### src/rtl/seq_detector_prog.sv
// Runtime-programmable serial pattern detector with overlap/non-overlap matching,
// a registered one-cycle match pulse and a saturating match counter.
module seq_detector_prog #(
  parameter  int MAX_LEN = 8,
  parameter  int CNT_W   = 16,
  localparam int LEN_W   = $clog2(MAX_LEN + 1)
) (
  input  logic               clk,
  input  logic               reset,
  input  logic               in_valid,
  input  logic               in,
  input  logic               cfg_load,
  input  logic [MAX_LEN-1:0] cfg_pattern,
  input  logic [LEN_W-1:0]   cfg_len,
  input  logic               cfg_overlap,
  input  logic               count_clr,
  output logic               out,
  output logic [CNT_W-1:0]   match_count,
  output logic               cfg_err
);

  logic [MAX_LEN-1:0] hist;
  logic [LEN_W-1:0]   fill;
  logic [MAX_LEN-1:0] pat;
  logic [LEN_W-1:0]   len;
  logic               ovl;

  logic [MAX_LEN-1:0] hist_sh;
  logic [LEN_W-1:0]   fill_inc;
  logic [MAX_LEN-1:0] mask;
  logic               hit;
  logic               cfg_ok;

  always_comb begin
    hist_sh  = {hist[MAX_LEN-2:0], in};
    fill_inc = (fill == LEN_W'(MAX_LEN)) ? fill : fill + LEN_W'(1);
    mask     = '0;
    for (int i = 0; i < MAX_LEN; i++) begin
      mask[i] = (LEN_W'(i) < len);
    end
    // Match is judged on the post-shift history; a cfg_load edge never matches.
    hit    = in_valid && !cfg_load && (fill_inc >= len) &&
             ((hist_sh & mask) == (pat & mask));
    cfg_ok = (cfg_len != '0) && (cfg_len <= LEN_W'(MAX_LEN));
  end

  always_ff @(posedge clk) begin
    if (reset) begin
      hist        <= '0;
      fill        <= '0;
      pat         <= '1;
      len         <= LEN_W'(3);
      ovl         <= 1'b1;
      out         <= 1'b0;
      cfg_err     <= 1'b0;
      match_count <= '0;
    end else begin
      out     <= hit;
      cfg_err <= cfg_load && !cfg_ok;

      if (cfg_load) begin
        if (cfg_ok) begin
          pat  <= cfg_pattern;
          len  <= cfg_len;
          ovl  <= cfg_overlap;
          hist <= '0;
          fill <= '0;
        end
      end else if (in_valid) begin
        hist <= hist_sh;
        fill <= (hit && !ovl) ? '0 : fill_inc;
      end

      if (count_clr) begin
        match_count <= hit ? CNT_W'(1) : '0;
      end else if (hit && (match_count != '1)) begin
        match_count <= match_count + CNT_W'(1);
      end
    end
  end

endmodule
### config.mk
export PLATFORM = ihp-sg13g2
export DESIGN_NAME = seq_detector_prog
export DESIGN_NICKNAME = d
export VERILOG_FILES = /design/src/rtl/seq_detector_prog.sv
export SDC_FILE = /design/constraint.sdc
export NUM_CORES = 1
export LEC_CHECK = 0
export BUFFER_PORTS_ARGS = -buffer_cell sg13g2_buf_2
export CAP_MARGIN = 10
export CORE_MARGIN = 25
export CORE_UTILIZATION = 40
export CTS_CLUSTER_SIZE = 4
export DETAILED_ROUTE_END_ITERATION = 16
export GPL_TIMING_DRIVEN = 0
export HOLD_SLACK_MARGIN = 0.05
export MAX_ROUTING_LAYER = Metal4
export PLACE_DENSITY_LB_ADDON = 0.1
export SETUP_SLACK_MARGIN = 0.15
export SLEW_MARGIN = 0
export SYNTH_ARGS = -nofsm -noshare
export SYNTH_HDL_FRONTEND = slang
export SYNTH_SLANG_ARGS = --single-unit
### constraint.sdc
create_clock -name clk -period 1.9 [get_ports clk]
set_input_delay 0.095 -clock clk [delete_from_list [all_inputs] [get_ports clk]]
set_output_delay 0.095 -clock clk [all_outputs]
set_load 0.005 [all_outputs]
==> results of run 1 <==
final timing paths:
kind                              from                      endpoint  slack (ps)
setup / recovery  fill[0]$_SDFFE_PP0P_  match_count[14]$_SDFFE_PP0P_         260
hold / removal              cfg_len[0]           len[0]$_SDFFE_PP1P_          70
setup reg to reg  fill[0]$_SDFFE_PP0P_  match_count[14]$_SDFFE_PP0P_         260
hold reg to reg   hist[4]$_SDFFE_PP0P_          hist[5]$_SDFFE_PP0P_         310
logic make-up (layout without fill, tap and decap cells):
group                  Yosys count  after routing  share of synthesized area (%)
multiplexers                     2              2                         0.8576
AND/OR/NAND/NOR                140            140                          29.12
AO/OA/AOI/OAI                   43             43                          9.648
flip-flops                      42             42                          48.63
other                            1             42                         0.1715
buffers and inverters           26            115                          5.403
XOR/XNOR                        18             18                          6.175
power breakdown:
| group | internal, mW | switching, mW |
|---|---|---|
| combinational | 0.0696 | 0.0815 |
| clock | 0.184 | 0.208 |
| sequential | 1.20 | 0.0103 |
| total | 1.45 | 0.300 |
metrics by stage:
| stage | hold WS [ps] | area [µm²] |
|---|---|---|
| 3_3_place_gp | 285.9 | 4846 |
| 5_1_grt | 50.49 | 5470 |
| 4_1_cts | 52.62 | 5347 |
| 3_5_place_dp | 265.4 | 4955 |
| 2_1_floorplan | 197.5 | 4529 |
| 6_report | 71.51 | 5470 |
flip-flops by register name, indices dropped and copies added, names as in the netlist:
register	count
len	4
fill	4
pat	8
cfg_err	1
match_count	16
ovl	1
out	1
hist	7
worst min-delay path, stage by stage:
cell,delay [ps]
buf_2,60
nand2_1,30
nand3_1,70
layout make-up:
class	count	area [µm²]
clock buffers	9	130.6
inverters	7	38.10
tie cells	42	304.8
repair buffers	74	754.8
plain buffers	19	206.8
multi-input cells	203	1945
fillers	598	4578
clock inverters	6	32.66
flip-flops and latches	42	2058
layout by cell type (no fill, tap or decap), types with 4 or more instances in the layout:
cell / Yosys / final
nand2b_1: 7 / 7
and4_1: 6 / 6
a21oi_1: 25 / 25
nand3_1: 26 / 26
o21ai_1: 13 / 13
nand4_1: 10 / 10
nand2_1: 38 / 38
buf_4: 5 / 21
dlygate4sd3_1: 0 / 11
or3_1: 4 / 4
nor2_1: 24 / 24
inv_1: 7 / 13
and2_1: 11 / 11
xor2_1: 13 / 13
buf_2: 0 / 37
tiehi: 1 / 42
buf_1: 13 / 31
dfrbpq_1: 42 / 42
xnor2_1: 5 / 5
routing by layer:
layer   vias up  global-route usage [%]  wire, µm
Metal1     1176                       -         -
Metal2      902                   13.34      4641
Metal3       31                   8.238      3722
Metal4        0                       0       143
Metal5        -                       -         0
repair_timing:
action | 4_1_cts | 5_1_grt
pin swaps | 3 | 13
hold buffers | 8 | 3
hold endpoints to repair | 8 | 3
resized for setup | 6 | 11
setup buffers | 11 | 2
setup endpoints to repair | 12 | 16
==> results.cfg, run 1 <==
[setup_path]
critPathSlowestCell = dfrbpq_1
required_ps = 2010
start_kind = flop
crit_type = reg2reg
reg2reg_depth = 15
path_common_cell = buf_1
end_kind = flop
crit_chain = buf_4, buf_4, nand3_1, xnor2_1, nand2_1, a221oi_1, buf_2, buf_1, buf_1, buf_1, buf_1, and2_1, buf_8, and4_1, nor3_2
cp.depth = 15
cpPeakStageDelay_ps = 180
critPathBufInv = 8
path_max_fanout = 8
arrival_ps = 1750
critPathTopFamily = buffers and inverters

[sta]
layout_setup_ws_ps = 260.7
fmax_mhz = 610.0
setup_violations = 0
maxSlewViolCount = 0
drv_fanout = 0
fin_skew_ps = 7.633
max_slew_margin_pct = 90.96
min_period_ps = 1639
fin_crit_sh_pct = 86.28
setup_tns_ps = 0
rsz0062_at_grt = false
worst_slew_pin_slew_ps = 226.8
hold_viol_final = 0

[synth]
synth_area_um2 = 4231
synth.area.top_cells = dfrbpq_1, nand2_1, nand3_1, a21oi_1, xor2_1
avgSynthCellArea_um2 = 15.56
synth_cells = 272
seq_area_frac_synth_pct = 48.63
yosys_warnings = 1
synth_seq_cells = 42
ys_top_cells_by_count = dfrbpq_1, nand2_1, nand3_1
yosys.area.top_type = dfrbpq_1
synth_cell_types = 27
yosysMostFrequentCell = dfrbpq_1
synth_top_area_share_pct = 48.63
synth_ff_type = dfrbpq_1

[cts]
cts_tree = built
clk_pin_slew_ps = 50
clock-root-buffer = buf_4
cts-buffers-inserted = 9
clk_path_buf_depth = 2
cts_sinks = 42
htree_levels = 3
clk_latency_ps = 230

[route]
drc_errors = 0
first_pass_iters = 4
vias = 2109
wl_um = 8507
viasPerCell = 5.246
drt_iter0_drc = 90
wl_per_cell_um = 21.16
ant_nets = 0

[global_route]
grt_max_degree = 9
grt_usage_pct = 7.286
grt_first_pass_wirelength_um = 14050
grt-ovfl-total = 0
grt_antenna_before_repair = 0
grt_pass1_vias = 2231

[layout]
fin_util_pct = 54.44
fin_cells = 402
nNetsFinal = 417
n_antenna_cell = 0
layout-drive-gt1-share_pct = 15.17
area_growth_syn_to_layout_pct = 29.29

[placed_design]
place_congestion = 0.5962
pre_cts_ws_ps = -96.00
io_buffers = 35
dp_hpwl_um = 6493
place_inst = 363

[worst_hold_path]
hold_path_class = in2reg
hold_path_depth = 3

[floorplanning]
fp.coreArea_um2 = 10050
start_util_pct = 42.11
die_h_um = 152.9
num_io_pins = 37
die_x_um = 152.9
rows = 26
num_tap_cells = 0
dieArea_um2 = 23360

[power_and_ir_drop]
ir_drop_mv = 3.713
p_per_area_nw_per_um2 = 320.2
p_leak_nw = 306.4
power_mw = 1.752

[run_status]
status = finished clean

[job]
maxCapViolations = 0
(Power assumes the default switching activity.)
==> run 2, diff against run 1 <==
--- a/config.mk
+++ b/config.mk
@@ -15,7 +15,7 @@
 export HOLD_SLACK_MARGIN = 0.05
 export MAX_ROUTING_LAYER = Metal4
 export PLACE_DENSITY_LB_ADDON = 0.1
-export SETUP_SLACK_MARGIN = 0.15
+export RECOVER_POWER = 25
 export SLEW_MARGIN = 0
 export SYNTH_ARGS = -nofsm -noshare
 export SYNTH_HDL_FRONTEND = slang
==> run 2 against run 1 <==
  * Power down 0.32%
  * Clock power about the same
  * Sequential power about the same
  * Die area unchanged
  * Sequential cell count unchanged
  * Non-clock buffer count down 6
  * Cell area down 2.4%
  * First-iteration DRC count down 21%
  * Utilization down 1.3 points
==> results.cfg, run 2 (synthesized netlist as in run 1, its figures left out) <==
[run_status]
status = finished clean

[job]
maxCapViolations = 0

[layout]
n_antenna_cell = 0
post-route-cell-area_um2 = 5340
largest_reg_flops = 16
fin_util_pct = 53.14
regMostFlops = match_count
layout-drive-gt1-share_pct = 10.61
layout_commonest_cell = buf_1
layout_common_cells = buf_1, dfrbpq_1, tiehi, nand2_1
fill_cells = 616
area_growth_syn_to_layout_pct = 26.20
reg_top3 = match_count (16), pat (8), hist (7)
nNetsFinal = 411

[cts]
cts-buffers-inserted = 9
clk_latency_ps = 230
clk_pin_slew_ps = 50
cts_sinks = 42
clock-root-buffer = buf_4
htree_levels = 3
clk_path_buf_depth = 2
cts_tree = built

[sta]
worst_slew_pin_slew_ps = 229.8
rsz0062_at_grt = false
min_period_ps = 1738
fin_skew_ps = 7.165
fmax_mhz = 575.4
layout_setup_ws_ps = 162.1
max_slew_margin_pct = 90.84
maxSlewViolCount = 0
hold_viol_final = 0
setup_violations = 0
setup_tns_ps = 0
fin_crit_sh_pct = 91.47
drv_fanout = 0
holdWs_ps = 70.93

[global_route]
grtUsagemetal2_pct = 13.13
grt.busiest_layer = Metal2
grt_usage_pct = 7.216
use_metal3_pct = 8.223
grt_pass1_vias = 2206
grt-ovfl-total = 0
grt_antenna_before_repair = 0
metal4_usage_pct = 0
grt_first_pass_wirelength_um = 13870
grt_max_degree = 9

[placed_design]
place_area_um2 = 4955
dp_hpwl_um = 6493
io_buffers = 35
pre_cts_ws_ps = -96.00
place_congestion = 0.5962

[floorplanning]
num_io_pins = 37
die_x_um = 152.9
num_tap_cells = 0
start_util_pct = 42.11
rows = 26
dieArea_um2 = 23360
die_h_um = 152.9
fp.coreArea_um2 = 10050

[setup_path]
ff2ff_setup_slack_ps = 160
critPathBufInv = 6
arrival_ps = 1840
path_max_fanout = 8
critPathSlowestCell = dfrbpq_1
start_kind = flop
crit_chain = buf_4, buf_2, nand3_1, xnor2_1, nand2_1, a221oi_1, buf_2, buf_4, buf_2, nand3_1, buf_4, or3_1, a21oi_1
cpPeakStageDelay_ps = 180
end_kind = flop
crit_type = reg2reg
critPathTopFamily = buffers and inverters
required_ps = 2000

[route]
ant_nets = 0
vias = 2097
wl_per_cell_um = 21.46
first_pass_iters = 4
viasPerCell = 5.295
drc_errors = 0
drt_iter0_drc = 71
wl_um = 8499

[worst_hold_path]
hold_path_class = in2reg

[power_and_ir_drop]
p_leak_nw = 309.6
ir_drop_mv = 3.705
p_per_area_nw_per_um2 = 327.0
[run 2: changes by cell type in the layout (fill, tap and decap cells not counted)]
| cell | delta |
|---|---|
| buf_8 | -1 |
| nor3_2 | -1 |
| buf_2 | -11 |
| buf_1 | +12 |
| buf_4 | -6 |
| nor3_1 | +1 |
[run 2: through the flow]
step	instances	total power, mW
6_report	396	1.746
5_1_grt	396	1.823
4_1_cts	388	1.754
3_5_place_dp	363	1.353
3_3_place_gp	348	1.342
2_1_floorplan	313	1.304
[run 2: tightest hold or removal path, delay by kind of cell]
family,cells,cell delay [ps]
buffers and inverters,1,60
and+or+nand+nor,2,100
[run 2: layout make-up]
class / instances / area, µm² / share of cell area [%]
buffer: 19 / 190.5 / 3.568
clock buffer: 9 / 130.6 / 2.446
clock inverter: 6 / 32.66 / 0.6116
inverter: 7 / 38.10 / 0.7136
multi-input combinational: 203 / 1938 / 36.29
sequential: 42 / 2058 / 38.53
tie: 42 / 304.8 / 5.708
timing repair buffer: 68 / 647.7 / 12.13
[run 2: timing repair]
| action | CTS | global route |
|---|---|---|
| pin swaps | 2 | 3 |
| resized for setup | 0 | 4 |
| setup buffers | 2 | 5 |
| hold buffers | 8 | 3 |
| hold endpoints to repair | 8 | 3 |
| setup endpoints to repair | 6 | 11 |
[run 2: final timing paths]
check                            start                     endpoint  cells past startpoint
hold reg to reg   hist[4]$_SDFFE_PP0P_         hist[5]$_SDFFE_PP0P_                      2
setup reg to reg  fill[1]$_SDFFE_PP0P_  match_count[9]$_SDFFE_PP0P_                     13
setup / recovery  fill[1]$_SDFFE_PP0P_  match_count[9]$_SDFFE_PP0P_                     13
hold / removal              cfg_len[0]          len[0]$_SDFFE_PP1P_                      3
[run 2: power breakdown]
group,switching [mW],internal (mW)
Combinational,0.0803,0.0644
Sequential,0.0104,1.20
Clock,0.209,0.184
[run 2: routing by layer]
metal / wire, µm / up-vias
Metal5: 0 / -
Metal4: 162 / 0
Metal3: 3698 / 42
Metal2: 4638 / 894
Metal1: - / 1161
